[src/rtl/gc_lsu_pkg.sv]
// Shared types and constants for the gc_lsu load/store unit.
// The GC_LSU_MISALIGN_EN macro, used by gc_lsu, enables split word-boundary accesses.
package gc_lsu_pkg;

    localparam int unsigned AW = 12;
    localparam int unsigned DW = 32;
    localparam int unsigned NL = DW / 8;

    typedef enum logic [1:0] {
        SZ_B = 2'b00,
        SZ_H = 2'b01,
        SZ_W = 2'b10,
        SZ_X = 2'b11
    } size_e;

    typedef enum logic [1:0] {
        ST_IDLE = 2'd0,
        ST_ACC1 = 2'd1,
        ST_ACC2 = 2'd2,
        ST_RSP  = 2'd3
    } state_e;

    typedef struct packed {
        logic          we;
        size_e         size;
        logic          sext;
        logic [AW-1:0] addr;
        logic [DW-1:0] wd;
    } req_t;

    // Right-justified load data to final width, sign- or zero-filled.
    function automatic logic [DW-1:0] extend_load(input logic [DW-1:0] h, input size_e s,
                                                  input logic sext);
        logic [DW-1:0] r;
        case (s)
            SZ_B:    r = {{(DW-8){sext & h[7]}}, h[7:0]};
            SZ_H:    r = {{(DW-16){sext & h[15]}}, h[15:0]};
            default: r = h;
        endcase
        return r;
    endfunction

endpackage

[src/rtl/gc_lsu_lane.sv]
// Big-endian lane mapping: byte enables and aligned write data for one word phase,
// plus MSB-first collection of enabled read lanes into the holding value.
module gc_lsu_lane
    import gc_lsu_pkg::*;
(
    input  size_e         size,
    input  logic [1:0]    off,
    input  logic          phase,
    input  logic [DW-1:0] wd,
    input  logic [NL-1:0] rd_be,
    input  logic [DW-1:0] rd,
    input  logic [DW-1:0] hold,
    output logic [NL-1:0] be_c,
    output logic [DW-1:0] wd_c,
    output logic          span_c,
    output logic [DW-1:0] hold_c
);

    logic [2*NL-1:0] win_be;
    logic [2*DW-1:0] win_wd;

    // Two-word window: upper half is the first word, lower half the next word.
    always_comb begin
        win_be = '0;
        win_wd = '0;
        case (size)
            SZ_B: begin
                win_be = 8'b1000_0000;
                win_wd = {wd[7:0], 56'b0};
            end
            SZ_H: begin
                win_be = 8'b1100_0000;
                win_wd = {wd[15:0], 48'b0};
            end
            SZ_W: begin
                win_be = 8'b1111_0000;
                win_wd = {wd, 32'b0};
            end
            default: ;
        endcase
        win_be = win_be >> off;
        win_wd = win_wd >> {off, 3'b000};
        be_c   = phase ? win_be[NL-1:0] : win_be[2*NL-1:NL];
        wd_c   = phase ? win_wd[DW-1:0] : win_wd[2*DW-1:DW];
        span_c = |win_be[NL-1:0];
    end

    always_comb begin
        hold_c = hold;
        for (int i = NL - 1; i >= 0; i--) begin
            if (rd_be[i]) begin
                hold_c = {hold_c[DW-9:0], rd[8*i +: 8]};
            end
        end
    end

endmodule

[src/rtl/gc_lsu.sv]
// Load/store unit in front of GC_mem: one request at a time, registered memory and response.
// Define GC_LSU_MISALIGN_EN to split word-boundary accesses over two memory cycles.
module gc_lsu
    import gc_lsu_pkg::*;
(
    input  logic          clk,
    input  logic          rst_n,
    input  logic          req_valid,
    output logic          req_ready,
    input  logic          req_we,
    input  logic [1:0]    req_size,
    input  logic          req_sext,
    input  logic [AW-1:0] req_addr,
    input  logic [DW-1:0] req_wd,
    output logic          rsp_valid,
    input  logic          rsp_ready,
    output logic [DW-1:0] rsp_rd,
    output logic          rsp_err,
    output logic          mem_we,
    output logic [NL-1:0] mem_BE,
    output logic [AW-1:0] mem_addr,
    output logic [DW-1:0] mem_wd,
    input  logic [DW-1:0] mem_rd
);

    state_e        state_q, state_d;
    req_t          req_q, req_d;
    logic          err_q, err_d;
    logic [DW-1:0] hold_q, hold_d;
    logic          req_ready_q, req_ready_d;
    logic          rsp_valid_q, rsp_valid_d;
    logic [DW-1:0] rsp_rd_q, rsp_rd_d;
    logic          rsp_err_q, rsp_err_d;
    logic          mem_we_q, mem_we_d;
    logic [NL-1:0] mem_be_q, mem_be_d;
    logic [AW-1:0] mem_addr_q, mem_addr_d;
    logic [DW-1:0] mem_wd_q, mem_wd_d;

    size_e         ln_size;
    logic [1:0]    ln_off;
    logic          ln_phase;
    logic [DW-1:0] ln_wd;
    logic [NL-1:0] ln_be;
    logic [DW-1:0] ln_wd_lane;
    logic          ln_span;
    logic [DW-1:0] ln_hold;
    logic          bad;
    logic          done;

    // Memory outputs are registered, so the lane map looks one phase ahead.
    always_comb begin
        if (state_q == ST_IDLE) begin
            ln_size  = size_e'(req_size);
            ln_off   = req_addr[1:0];
            ln_phase = 1'b0;
            ln_wd    = req_wd;
        end else begin
            ln_size  = req_q.size;
            ln_off   = req_q.addr[1:0];
            ln_phase = 1'b1;
            ln_wd    = req_q.wd;
        end
    end

    gc_lsu_lane u_lane (
        .size   (ln_size),
        .off    (ln_off),
        .phase  (ln_phase),
        .wd     (ln_wd),
        .rd_be  (mem_be_q),
        .rd     (mem_rd),
        .hold   (hold_q),
        .be_c   (ln_be),
        .wd_c   (ln_wd_lane),
        .span_c (ln_span),
        .hold_c (ln_hold)
    );

    always_comb begin
        state_d     = state_q;
        req_d       = req_q;
        err_d       = err_q;
        hold_d      = hold_q;
        req_ready_d = req_ready_q;
        rsp_valid_d = rsp_valid_q;
        rsp_rd_d    = rsp_rd_q;
        rsp_err_d   = rsp_err_q;
        mem_we_d    = 1'b0;
        mem_be_d    = '0;
        mem_addr_d  = '0;
        mem_wd_d    = '0;
        bad         = 1'b0;
        done        = 1'b0;
        case (state_q)
            ST_IDLE: begin
                if (req_valid) begin
                    req_d = '{we: req_we, size: size_e'(req_size), sext: req_sext,
                              addr: req_addr, wd: req_wd};
`ifdef GC_LSU_MISALIGN_EN
                    bad = (req_size == 2'b11);
`else
                    bad = (req_size == 2'b11) || ln_span;
`endif
                    err_d       = bad;
                    hold_d      = '0;
                    req_ready_d = 1'b0;
                    state_d     = ST_ACC1;
                    if (!bad) begin
                        mem_we_d   = req_we;
                        mem_be_d   = ln_be;
                        mem_addr_d = {req_addr[AW-1:2], 2'b00};
                        mem_wd_d   = req_we ? ln_wd_lane : '0;
                    end
                end
            end
            ST_ACC1: begin
                hold_d = ln_hold;
`ifdef GC_LSU_MISALIGN_EN
                if (!err_q && ln_span) begin
                    state_d    = ST_ACC2;
                    mem_we_d   = req_q.we;
                    mem_be_d   = ln_be;
                    mem_addr_d = {(AW-2)'(req_q.addr[AW-1:2] + 1'b1), 2'b00};
                    mem_wd_d   = req_q.we ? ln_wd_lane : '0;
                end else begin
                    done = 1'b1;
                end
`else
                done = 1'b1;
`endif
            end
            ST_ACC2: begin
                hold_d = ln_hold;
                done   = 1'b1;
            end
            ST_RSP: begin
                if (rsp_ready) begin
                    state_d     = ST_IDLE;
                    rsp_valid_d = 1'b0;
                    rsp_rd_d    = '0;
                    rsp_err_d   = 1'b0;
                    req_ready_d = 1'b1;
                end
            end
            default: state_d = ST_IDLE;
        endcase
        // Last access phase: finalize the response from the collected bytes.
        if (done) begin
            state_d     = ST_RSP;
            rsp_valid_d = 1'b1;
            rsp_err_d   = err_q;
            rsp_rd_d    = (err_q || req_q.we) ? '0 : extend_load(ln_hold, req_q.size, req_q.sext);
        end
    end

    always_ff @(posedge clk) begin
        if (!rst_n) begin
            state_q     <= ST_IDLE;
            req_q       <= '0;
            err_q       <= 1'b0;
            hold_q      <= '0;
            req_ready_q <= 1'b1;
            rsp_valid_q <= 1'b0;
            rsp_rd_q    <= '0;
            rsp_err_q   <= 1'b0;
            mem_we_q    <= 1'b0;
            mem_be_q    <= '0;
            mem_addr_q  <= '0;
            mem_wd_q    <= '0;
        end else begin
            state_q     <= state_d;
            req_q       <= req_d;
            err_q       <= err_d;
            hold_q      <= hold_d;
            req_ready_q <= req_ready_d;
            rsp_valid_q <= rsp_valid_d;
            rsp_rd_q    <= rsp_rd_d;
            rsp_err_q   <= rsp_err_d;
            mem_we_q    <= mem_we_d;
            mem_be_q    <= mem_be_d;
            mem_addr_q  <= mem_addr_d;
            mem_wd_q    <= mem_wd_d;
        end
    end

    assign req_ready = req_ready_q;
    assign rsp_valid = rsp_valid_q;
    assign rsp_rd    = rsp_rd_q;
    assign rsp_err   = rsp_err_q;
    assign mem_we    = mem_we_q;
    assign mem_BE    = mem_be_q;
    assign mem_addr  = mem_addr_q;
    assign mem_wd    = mem_wd_q;

endmodule

[config.mk]
export PLATFORM = asap7
export DESIGN_NAME = gc_lsu
export DESIGN_NICKNAME = d
export VERILOG_FILES = /design/src/rtl/gc_lsu_pkg.sv /design/src/rtl/gc_lsu_lane.sv /design/src/rtl/gc_lsu.sv
export SDC_FILE = /design/constraint.sdc
export NUM_CORES = 1
export LEC_CHECK = 0
export BUFFER_PORTS_ARGS = -buffer_cell BUFx2_ASAP7_75t_R
export CAP_MARGIN = 10
export CELL_PAD_IN_SITES_DETAIL_PLACEMENT = 0
export CELL_PAD_IN_SITES_GLOBAL_PLACEMENT = 1
export CORE_ASPECT_RATIO = 1.2
export CORE_MARGIN = 1.5
export CORE_UTILIZATION = 48
export CORNER = TC
export DETAILED_ROUTE_END_ITERATION = 10
export PLACE_DENSITY = 0.95
export SLEW_MARGIN = 5
export SYNTH_ARGS = -nofsm -noshare
export SYNTH_HDL_FRONTEND = slang
export SYNTH_SLANG_ARGS = --single-unit
[constraint.sdc]
# times in ps, capacitances in fF
create_clock -name clk -period 890 [get_ports clk]
set_input_delay 178 -clock clk [delete_from_list [all_inputs] [get_ports clk]]
set_output_delay 178 -clock clk [all_outputs]
set_load 1 [all_outputs]
Word-level counts from Yosys, hierarchy flattened. Index checks and enable logic that the tools add are counted.

Flip-flop bits (word level): 157. Input bits: 84. Word-level logic and storage cells: 84.

Eq/ne operators: 11. Shifts and indexed selects: 2. Muxes and demuxes: 28. Bitwise logic cells: 6. Reduce and logical (&&, ||, !) cells: 20.

Operators by type and width (number): 2-to-1 mux 32 bit (10); case mux 64 bit (3 select lines) (1); case mux 32 bit (2 select lines) (2); right shift 64 x 5 -> 64 bit (1); case mux 8 bit (3 select lines) (1); 2-to-1 mux 2 bit (5); AND reduction 3 bit (3); equality test 2 bit (second input constant) (4); nonzero test 2 bit (4); OR reduction 4 bit (2); right shift 8 x 2 -> 8 bit (1); 2-to-1 mux 1 bit (7); equality test 2 x 1 -> 1 bit (second input constant) (3); zero test 2 bit (3); inequality test 3 bit (second input constant) (2); AND reduction 2 bit (3); OR reduction 5 bit (1); inequality test 2 bit (second input constant) (2); NOT 1 bit (4); case mux 2 bit (2 select lines) (1); nonzero test 3 bit (1); AND 1 bit (2); logical OR 1 bit (2); case mux 1 bit (2 select lines) (1); OR reduction 2 bit (1).

Depth between registers and ports, before layout. Gate-level depths: netlist (run 1).

Word-level depth: 8. Gate-level depth with buffers: 9.

Cells and area by module. From an unflattened synthesis (run 1), not the netlist that was laid out.

Cell total of the unflattened synthesis: 1096. Area total of the unflattened synthesis: 132.532 um^2.

By module, submodules not included: gc_lsu (instances 1, cells each 669, area each 89.784 um^2); gc_lsu_lane (instances 1, cells each 427, area each 42.749 um^2).

Worst setup path before layout (run 1). No wires, ideal clock.

Kind: input port to flip-flop. Start point: input req_size[1]. End point: register mem_wd_q[23], in the netlist mem_wd[23]. Library setup time: 20.3 ps. Arrival time: 401.6 ps. Data required time: 869.7 ps. Slack: 468.1 ps. Stages on the path: 9. Cell sequence: BUFx3 > INVx1 > OR3x1 > NAND2x1 > BUFx3 > AO32x1 > OR2x2 > OA21x2 > AND3x1.

Word-level cells in the longest chain between the ends: 7.

RTL lines: start: declaration (line gc_lsu.sv:11) `input logic [1:0] req_size,`; 2-to-1 mux 2 bit (line gc_lsu.sv:52) `if (state_q == ST_IDLE) begin`; equality test 2 bit, or another cell as far along (line gc_lsu_lane.sv:26) `case (size)`; case mux 8 bit (3 select lines) (line gc_lsu_lane.sv:26); right shift 8 x 2 -> 8 bit (line gc_lsu_lane.sv:41) `win_be = win_be >> off;`; OR reduction 4 bit (line gc_lsu_lane.sv:45) `span_c = |win_be[NL-1:0];`; logical OR 1 bit (line gc_lsu.sv:102) `bad = (req_size == 2'b11) || ln_span;`; OR reduction 5 bit (no source line); end signal: assignment (line gc_lsu.sv:182) `mem_wd_q <= mem_wd_d;`; end: declaration (line gc_lsu.sv:37) `logic [DW-1:0] mem_wd_q, mem_wd_d;`.

Several ways; a longest one is shown, not always the timed one. A chain may end at the register's enable or synchronous reset.

Worst setup path after layout (run 1).
Start point: register mem_be_q[0], in the netlist mem_BE[0]. End point: output mem_BE[0].

RTL lines: start: declaration (line gc_lsu.sv:35) `logic [NL-1:0] mem_be_q, mem_be_d;`; start signal: assignment (line gc_lsu.sv:180) `mem_be_q <= mem_be_d;`; end: declaration (line gc_lsu.sv:20) `output logic [NL-1:0] mem_BE,`.

No word-level cell between the ends.

==> out/metrics.cfg, run 1 <==
[logic_synthesis]
ys_ff_latch=155
async_flop_share_pct=0
syn_area_um2=125.1
ys_seq_area_share_pct=36.14
synthFlopType=DFFHQNx1
yosysUniqueCellTypes=38
yosysWarnings=1
synth_area_leader_cell=DFFHQNx1
syn_avg_cell_area_um2=0.1252
synth.area.top_cells=DFFHQNx1, OA21x2, OA211x2
netlist.area_leader.share_pct=36.14
synth_cells=999

[drt]
wl_m2_mm=1.075
wl_m3_mm=1.450
drc_errors=0
num_vias=9568
drt-pass1-iter-count=4
route.detailed.wl_per_inst_um=2.366
dr.first_iter.drc_count=310
finalWirelength_mm=2.953
avgViaCountPerCell=7.667
antenna_left=0
dr_wl_m4_um=302

[layout]
final_cells=1248
synthToLayoutAreaGrowth_pct=12.75
nets=1189
drive_gt1_share_pct=44.72
layout_common_cells=BUFx2, DFFHQNx1, INVx1, NAND2x1, AND2x2
mostFrequentLayoutCell=BUFx2
antenna_cells=0
n_fill_cell=1407

[pwr]
peakVddDrop_uv=1536
seqPwrFrac_pct=39.9
power_density_mw_per_mm2=4126
leakagePower_nw=131.4
p_sw_w=0.0001715
p_int_w=0.0004102
combPwrFrac_pct=24.2
p_sw_share_pct=29.48
p_clk_share_pct=35.9

[floorplan]
ioPinCount=168
start_util_pct=48.52
std_cell_rows=65
dieArea_um2=366.8
die_y_um=20.68
fp.dieW_um=17.74
core_area_um2=257.8

[clock_tree]
hold_buffers=0
cts_buffer_depth=2
htree_levels=4
cts.clk_slew.worst_paths_ps=18
cts_buffers=17
cts_resized=0
clock_latency_ps=88
clock_tree.root_cell=BUFx4
cts_num_sinks=155
tritoncts=built
postCtsSetupBuffers=0

[critical_path]
cp-start-kind=flop
worstReg2RegEnd=mem_wd[28]
r2r_cells=7
required_ps=712
cp_data_arrival_time_ps=416
crit_path_start=mem_BE[0]
r2r_slack_ps=333
crit_fanout=25
critPathCaptureType=output pin
worstSetupPathType=reg2out
rr_startpoint=state_q[0]

[place]
io_buffers=165
gp_congestion=0.5784
dp_hpwl_mm=2.213
dp_cells=1216

[timing]
finalClockSkew_ps=7.506
tightestPinTransition_ps=232.8
slew_headroom_pct=27.25
max_freq_mhz=1685
period_needed_ps=593.6
rsz0062_at_grt=no
slew_violations=0
setup_violations=0
hold_viol_final=0
period_share_pct=66.70
tns_ps=0

[hold_path]
holdCritStartpoint=req_ready
whs_path_depth=1
hp-class=reg2reg
min_to=req_ready

[flow_run]
maxCapViolCount=0

[grt]
grt_max_degree=74
grt_usage_pct=9.450
grt_pass1_vias=8560
grt.overflow.total=0
grt_pass1_wl_mm=4.497

[outcome]
status=finished clean

## cells in the mapped netlist (2+ instances only)
| master | n |
|---|---|
| AO221x1 | 39 |
| NOR2x1 | 8 |
| INVx1 | 127 |
| AO32x1 | 20 |
| NAND2x1 | 80 |
| OA222x2 | 15 |
| AND3x1 | 35 |
| OR3x1 | 3 |
| OA21x2 | 73 |
| OA211x2 | 62 |
| AOI211x1 | 3 |
| DFFHQNx1 | 155 |
| AND4x1 | 9 |
| AO21x1 | 36 |
| AOI21x1 | 16 |
| AO22x1 | 48 |
| OAI22x1 | 8 |
| BUFx2 | 69 |
| OAI21x1 | 25 |
| AND2x2 | 79 |
| BUFx6f | 3 |
| BUFx4f | 2 |
| OR2x2 | 54 |
| BUFx3 | 8 |
| OA22x2 | 9 |
## per-stage QoR
step	setup slack (ps)	hold WS [ps]	instance area (µm²)	util, %	power (W)
after CTS	299.8	52.73	141.0	54.71	0.0005826
final	296.4	52.34	141.0	54.71	0.0005818
after floorplan	468.1	50.32	125.1	-	0.0003592
after global placement	344.9	51.92	134.8	52.29	0.0003778
after detailed placement	336.1	52.68	134.8	52.29	0.0003788
after global routing	280.5	55.45	141.0	54.71	0.0005965
## power by group through the flow
stage | clock [W] | sequential [W] | combinational (W)
detailed placement | 0 | 0.000239 | 0.000139
floorplan | 0 | 0.000236 | 0.000123
CTS | 0.000210 | 0.000233 | 0.000140
finish | 0.000209 | 0.000232 | 0.000141
global route | 0.000217 | 0.000233 | 0.000147
global placement | 0 | 0.000239 | 0.000139
## cells by family (layout without fill, tap and decap cells)
logic type / count (synthesis) / count (layout) / share of synthesized area (%)
other cells: 1 / 2 / 0.03497
buf+inv: 211 / 329 / 9.664
xor+xnor: 3 / 3 / 0.3964
flops: 155 / 155 / 36.14
compound gates: 356 / 356 / 34.38
simple gates: 273 / 273 / 19.39
## critical path: stages, from the launching register on
cell	delay, ps
DFFHQNx1	138
INVx1	126
BUFx2	52
## sequential cells by signal, summed over array words and instances (netlist names)
register	cells
mem_we	1
req_ready	1
state_q	2
mem_wd	32
mem_BE	4
req_q	38
hold_q	32
mem_addr	10
err_q	1
rsp_rd	32
rsp_valid	1
rsp_err	1
## final cells by class
type	instances	area (µm²)	area share [%]
Sequential cell	155	45.20	32.05
Clock buffer	25	5.074	3.598
Clock inverter	7	1.152	0.8168
Tie cell	2	0.08748	0.06203
Inverter	129	5.686	4.032
Tap cell	130	3.791	2.688
Multi-Input combinational cell	632	67.74	48.04
Timing Repair Buffer	168	12.29	8.716
## worst max-delay path by stage
stage / end / slack [ps] / cells after the start
final: mem_BE[0] / 296 / 2
after global routing: mem_BE[0] / 281 / 2
after CTS: mem_BE[0] / 300 / 2
after detailed placement: mem_wd[28] / 336 / 7
after global placement: mem_wd[28] / 345 / 7
after floorplan: mem_wd[23] / 468 / 9
## layer usage
layer | part of all wire (%) | vias to the layer above | track usage (%)
M3 | 49 | 618 | 19.31
M6 | 0 | 0 | 0
M2 | 36 | 5111 | 20.59
M4 | 10 | 122 | 3.017
M5 | 4.2 | 0 | 2.952
M1 | - | 3717 | -
M7 | 0 | - | 0
Power figures use the tool's default switching activity.
==> inputs of run 2 (changes only) <==
--- a/config.mk
+++ b/config.mk
@@ -5,16 +5,17 @@
 export SDC_FILE = /design/constraint.sdc
 export NUM_CORES = 1
 export LEC_CHECK = 0
+export ABC_AREA = 1
 export BUFFER_PORTS_ARGS = -buffer_cell BUFx2_ASAP7_75t_R
 export CAP_MARGIN = 10
 export CELL_PAD_IN_SITES_DETAIL_PLACEMENT = 0
 export CELL_PAD_IN_SITES_GLOBAL_PLACEMENT = 1
 export CORE_ASPECT_RATIO = 1.2
 export CORE_MARGIN = 1.5
-export CORE_UTILIZATION = 48
+export CORE_UTILIZATION = 45
 export CORNER = TC
 export DETAILED_ROUTE_END_ITERATION = 10
-export PLACE_DENSITY = 0.95
+export PLACE_DENSITY = 0.9
 export SLEW_MARGIN = 5
 export SYNTH_ARGS = -nofsm -noshare
 export SYNTH_HDL_FRONTEND = slang
==> constraint.sdc (replaced) <==
# times in ps, capacitances in fF
create_clock -name clk -period 565 [get_ports clk]
set_input_delay 113 -clock clk [delete_from_list [all_inputs] [get_ports clk]]
set_output_delay 113 -clock clk [all_outputs]
set_load 1 [all_outputs]
==> run 2 against run 1 <==
Effect of this change: power grew 60%; cell area grew 17%; combinational power grew 61%; largest cell class unchanged.
==> out/metrics.cfg, run 2 <==
[timing]
slew_headroom_pct=25.82  ; -1.4 points
rsz0062_at_grt=no
tightestPinTransition_ps=237.4  ; +4.583 ps
finalClockSkew_ps=7.198  ; -0.3088 ps
tns_ps=0  ; unchanged
setup_violations=0  ; unchanged
slew_violations=0  ; unchanged
finalWorstSetupSlack_ps=63.09  ; -233.3 ps
period_share_pct=88.83
hold_viol_final=0  ; unchanged
period_needed_ps=501.9
max_freq_mhz=1992

[clock_tree]
cts_buffers=17  ; unchanged
htree_levels=4  ; unchanged
tritoncts=built
postCtsSetupBuffers=0  ; unchanged
cts_buffer_depth=2  ; unchanged
clock_latency_ps=89  ; about the same
cts.clk_slew.worst_paths_ps=18  ; about the same
hold_buffers=0  ; unchanged
cts_num_sinks=155  ; unchanged
cts_resized=0  ; unchanged
clock_tree.root_cell=BUFx4

[drt]
num_vias=11079  ; +16%
route.detailed.wl_per_inst_um=2.279  ; -3.7%
drc_errors=0  ; unchanged
dr_wl_m4_um=324  ; +7.3%
finalWirelength_mm=3.482  ; +18%
wl_m2_mm=1.142  ; +6.2%
wl_m3_mm=1.852  ; +28%
avgViaCountPerCell=7.251  ; -5.4%
drt-pass1-iter-count=3  ; -1
antenna_left=0  ; unchanged
dr.first_iter.drc_count=164  ; -47%

[layout]
antenna_cells=0  ; unchanged
nets=1455  ; +22%
n_fill_cell=1718  ; +22%
layout_common_cells=NAND2x1, AOI21x1, BUFx2, DFFHQNx1, INVx1
regMostFlops=req_q
drive_gt1_share_pct=25.00  ; -20 points
final_cells=1528  ; +22%
mostFrequentLayoutCell=NAND2x1
synthToLayoutAreaGrowth_pct=12.66  ; about the same
largest_reg_flops=38  ; unchanged

[pwr]
p_int_w=0.0006230  ; +52%
peakVddDrop_uv=2501  ; +63%
seqPwrFrac_pct=38.0  ; -1.9 points
p_clk_share_pct=37.7  ; +1.8 points
leakagePower_nw=153.0  ; +16%
power_density_mw_per_mm2=5635  ; +37%
p_sw_w=0.0003090  ; +80%
combPwrFrac_pct=24.4  ; +0.2 points
p_sw_share_pct=33.15  ; +3.7 points

[hold_path]
whs_path_depth=2  ; +1
hp-class=in2reg

[critical_path]
r2r_cells=9  ; +2
critPathSlowestCell=DFFHQNx1
crit_fanout=41  ; +64%
cp_data_arrival_time_ps=579  ; +163 ps
crit_top_cell=NOR2x1
slowest_delay_ps=87  ; -51 ps
required_ps=642  ; -70 ps
worstSetupPathType=reg2reg
cp-start-kind=flop
critPathCaptureType=flop
worstPathCellList=NAND2x2 -> INVx2 -> NOR2x1 -> AOI21x1 -> BUFx3 -> OAI21x1 -> NAND2x1 -> NAND3x1 -> NOR2x1

[grt]
grt_pass1_vias=10266  ; +20%
grt_max_degree=56  ; -24%
grt_usage_pct=9.431  ; -0.020 points
grt.overflow.total=0  ; unchanged
grt_pass1_wl_mm=5.340  ; +19%

[logic_synthesis]
synth_area_leader_cell=DFFHQNx1
yosysWarnings=1  ; unchanged
synth.area.top_cells=DFFHQNx1, AOI21x1, NAND2x1
yosysUniqueCellTypes=26  ; -32%
ys_seq_area_share_pct=30.78  ; -5.4 points
synth_common_cells=NAND2x1, AOI21x1, DFFHQNx1
netlist.area_leader.share_pct=30.78  ; -5.4 points
syn_avg_cell_area_um2=0.1171  ; -6.5%
yosysMostFrequentCell=NAND2x1
ys_ff_latch=155  ; unchanged
syn_area_um2=146.8  ; +17%
synth_cells=1254  ; +26%
async_flop_share_pct=0  ; unchanged
synthFlopType=DFFHQNx1

[flow_run]
maxCapViolCount=0  ; unchanged

[floorplan]
core_area_um2=320.2  ; +24%
die_y_um=22.79  ; +10%
start_util_pct=45.86  ; -2.7 points
std_cell_rows=72  ; +11%
dieArea_um2=444.1  ; +21%
ioPinCount=168  ; unchanged
fp.dieW_um=19.49  ; +9.9%

[place]
dp_hpwl_mm=2.628  ; +19%
dp_cells=1496  ; +23%
dp_slack_ps=67.91  ; -268.2 ps
gp_congestion=0.5620  ; -2.8%
io_buffers=165  ; unchanged

[outcome]
status=finished clean

## run 2: cell count changes in the layout (fill, tap and decap cells not counted), sizes merged, moves of 47 or more
cell	before	now
AO21	36	87
OR2	54	0
AND2	80	33
NAND2	81	206
AOI21	16	188
NOR2	8	64
AO22	48	0
OAI21	25	117
## run 2: final timing paths
kind              slack (ps)           to        start
setup / recovery          63    mem_BE[1]   state_q[1]
hold / removal            43  mem_addr[3]  req_addr[3]
setup reg to reg          63    mem_BE[1]   state_q[1]
hold reg to reg           52    req_ready    req_ready
## run 2: layout make-up
type                    count  area, µm²  share of cell area, %
clock buffers              23      5.205                  3.146
clock inverters             9      1.618                 0.9783
inverters                 156      6.969                  4.213
multi-input cells         852      87.99                  53.19
flip-flops and latches    155      45.23                  27.34
well taps                 144      4.199                  2.538
tie cells                   2    0.08748                0.05288
repair buffers            187      14.13                  8.540
## run 2: per-stage QoR
stage | hold slack, ps | instance area (µm²) | power, W | utilization (%)
final | 43.41 | 165.4 | 0.0009322 | 51.67
after detailed placement | 52.38 | 158.6 | 0.0005921 | 49.54
after global routing | 36.65 | 165.4 | 0.0009547 | 51.67
after global placement | 51.94 | 158.6 | 0.0005910 | 49.54
after floorplan | 50.31 | 146.9 | 0.0005587 | -
after CTS | 39.95 | 165.4 | 0.0009346 | 51.67
## run 2: power by group through the flow
stage               logic, W  registers, W  clock network [W]
floorplan           0.000195      0.000364                  0
global placement    0.000226      0.000365                  0
detailed placement  0.000227      0.000365                  0
CTS                 0.000227      0.000354           0.000353
global route        0.000237      0.000354           0.000363
finish              0.000227      0.000354           0.000351
## run 2: kinds of logic after synthesis
group	Yosys count	synth area share (%)
AO/OA/AOI/OAI	472	35.32
buffers and inverters	246	9.274
flip-flops	155	30.78
other	1	0.02979
AND/OR/NAND/NOR	380	24.60
## run 2: per-layer routing
metal	global-route usage (%)	part of all wire (%)	up-vias
M3	20.86	53	599
M2	18.88	33	5974
M7	0	0	-
M5	3.001	4.7	2
M6	0	0	0
M4	2.822	9.3	155
M1	-	-	4349
## run 2: critical path: cells and delay by family (launching register included)
kind | cells | cell delay, ps
simple gates | 5 | 208
compound gates | 2 | 65
buf+inv | 2 | 120
flops | 1 | 87
==> inputs of run 3 (changes only) <==
--- a/config.mk
+++ b/config.mk
@@ -16,6 +16,7 @@
 export CORNER = TC
 export DETAILED_ROUTE_END_ITERATION = 10
 export PLACE_DENSITY = 0.9
+export REMOVE_ABC_BUFFERS = 1
 export SLEW_MARGIN = 5
 export SYNTH_ARGS = -nofsm -noshare
 export SYNTH_HDL_FRONTEND = slang
==> run 3 against run 2 <==
Effect of this change: routed wire length down 4.0%; setup slack worse by 1.7 ps; largest cell class unchanged; critical endpoint is now mem_wd[30]; flip-flop and latch count unchanged; non-clock buffer count up 6; die area unchanged; core utilization down 0.28 points; first-iteration DRC count down 5.5%; clock skew down 1.5 ps; sequential share of layout area up 0.15 points.
==> out/metrics.cfg, run 3 (synthesis gave the netlist of run 2 again) <==
[floorplan]
ioPinCount=168  ; unchanged
core_area_um2=320.2  ; unchanged
start_util_pct=45.86  ; unchanged
die_y_um=22.79  ; unchanged
std_cell_rows=72  ; unchanged
dieArea_um2=444.1  ; unchanged
fp.dieW_um=19.49  ; unchanged

[pwr]
power_density_mw_per_mm2=5333  ; -5.4%
peakVddDrop_uv=3243  ; +30%
p_int_w=0.0005843  ; -6.2%
combPwrFrac_pct=26.0  ; +1.6 points
leakagePower_nw=152.4  ; -0.38%
p_sw_w=0.0002930  ; -5.2%
seqPwrFrac_pct=40.4  ; +2.4 points
p_sw_share_pct=33.39  ; +0.24 points
p_clk_share_pct=33.5  ; -4.2 points

[timing]
tightestPinTransition_ps=217.6  ; -19.83 ps
period_needed_ps=503.6  ; +1.694 ps
max_freq_mhz=1986  ; -0.34%
period_share_pct=89.13  ; +0.30 points
hold_ws_ps=44.62  ; +1.203 ps
slew_headroom_pct=32.01  ; +6.2 points
finalClockSkew_ps=5.732  ; -1.465 ps
tns_ps=0  ; unchanged
setup_violations=0  ; unchanged
rsz0062_at_grt=no
hold_viol_final=0  ; unchanged
slew_violations=0  ; unchanged

[flow_run]
maxCapViolCount=0  ; unchanged

[layout]
antenna_cells=0  ; unchanged
regMostFlops=req_q
final_cells=1533  ; +0.33%
layout_common_cells=NAND2x1, AOI21x1, BUFx2, DFFHQNx1, INVx1
nets=1461  ; +0.41%
synthToLayoutAreaGrowth_pct=12.05
largest_reg_flops=38  ; unchanged
mostFrequentLayoutCell=NAND2x1
fin_area_um2=164.5  ; -0.54%
drive_gt1_share_pct=25.27  ; +0.27 points
post-route-util_pct=51.39  ; -0.28 points

[critical_path]
required_ps=639  ; -3 ps
cp_data_arrival_time_ps=578  ; about the same
worstSetupPathType=reg2reg
slowest_delay_ps=86  ; about the same
crit_path_start=state_q[1]
rr_startpoint=state_q[1]
critPathCaptureType=flop
cp-start-kind=flop
crit_top_cell=AOI21x1
worstPathCellList=NAND2x2 -> INVx2 -> NOR2x1 -> AOI21x1 -> BUFx3 -> OAI21x1 -> AOI21x1 -> NAND3x1 -> BUFx6f -> NOR3x1
r2r_slack_ps=61  ; -2 ps
critPathSlowestCell=DFFHQNx1
crit_fanout=18  ; -56%

[clock_tree]
clock_tree.root_cell=BUFx4
cts_buffer_depth=2  ; unchanged
clock_latency_ps=86  ; -3 ps
cts_num_sinks=155  ; unchanged
cts_resized=0  ; unchanged
tritoncts=built
cts_buffers=17  ; unchanged
postCtsSetupBuffers=0  ; unchanged
hold_buffers=0  ; unchanged
cts.clk_slew.worst_paths_ps=17  ; about the same
htree_levels=4  ; unchanged

[grt]
grt.overflow.total=0  ; unchanged
grt_usage_pct=9.009  ; -0.42 points
grt_pass1_vias=10126  ; -1.4%
grt_max_degree=68  ; +21%
grt_pass1_wl_mm=5.185  ; -2.9%

[outcome]
status=finished clean

[hold_path]
holdCritStartpoint=req_addr[2]
hp-class=in2reg

[drt]
route.detailed.wl_per_inst_um=2.179  ; -4.4%
num_vias=10820  ; -2.3%
drc_errors=0  ; unchanged
avgViaCountPerCell=7.058  ; -2.7%
dr.first_iter.drc_count=155  ; -5.5%
drt-pass1-iter-count=4  ; +1
finalWirelength_mm=3.341  ; -4.0%
antenna_left=0  ; unchanged

[place]
gp_congestion=0.5734  ; +2.0%
dp_cells=1502  ; +0.40%
dp_hpwl_mm=2.423  ; -7.8%
place_area_um2=159.3  ; +0.44%
io_buffers=165  ; unchanged

==> run 3: cell count changes in the layout (fill, tap and decap cells not counted), sizes merged <==
| cell | before | now |
|---|---|---|
| BUF | 210 | 216 |
| CKINVDC | 3 | 1 |
| INV | 162 | 163 |
==> run 3: worst max-delay path, delay by kind of cell (launching register included) <==
kind / cells / cell delay [ps]
AOI/OAI and AO/OA: 3 / 66
DFF: 1 / 86
and+or+nand+nor: 4 / 176
buffers and inverters: 3 / 144
==> run 3: metrics by stage <==
step                setup slack (ps)  power [W]
floorplan                     -322.8  0.0005457
global placement               75.38  0.0005933
detailed placement             67.75  0.0005945
CTS                            65.21  0.0008812
global route                   42.05  0.0009011
finish                         61.40  0.0008775
==> run 3: layout make-up <==
| class | count | area, µm² |
|---|---|---|
| flip-flops and latches | 155 | 45.23 |
| clock buffers | 23 | 4.345 |
| clock inverters | 8 | 0.8894 |
| fillers | 1755 | 155.6 |
| well taps | 144 | 4.199 |
| repair buffers | 193 | 14.83 |
| inverters | 156 | 6.969 |
| multi-input cells | 852 | 87.99 |
| tie cells | 2 | 0.08748 |
==> run 3: final timing paths <==
path	endpoint	depth (start not counted)
setup / recovery	mem_wd[30]	10
setup reg to reg	mem_wd[30]	10
hold / removal	mem_addr[2]	2
hold reg to reg	req_ready	1
==> run 3: power by group through the flow <==
| stage | Sequential, W | Combinational, W | Clock (W) |
|---|---|---|---|
| 6_report | 0.000355 | 0.000229 | 0.000294 |
| 5_1_grt | 0.000355 | 0.000239 | 0.000307 |
| 4_1_cts | 0.000355 | 0.000229 | 0.000297 |
| 3_5_place_dp | 0.000366 | 0.000229 | 0 |
| 3_3_place_gp | 0.000366 | 0.000228 | 0 |
| 2_1_floorplan | 0.000370 | 0.000175 | 0 |
==> run 3: metal layers <==
| metal | track usage (%) | routed length [µm] |
|---|---|---|
| M6 | 0 | 0 |
| M5 | 3.019 | 142 |
| M2 | 19.77 | 1275 |
| M7 | 0 | 0 |
| M3 | 18.32 | 1615 |
| M4 | 2.719 | 308 |
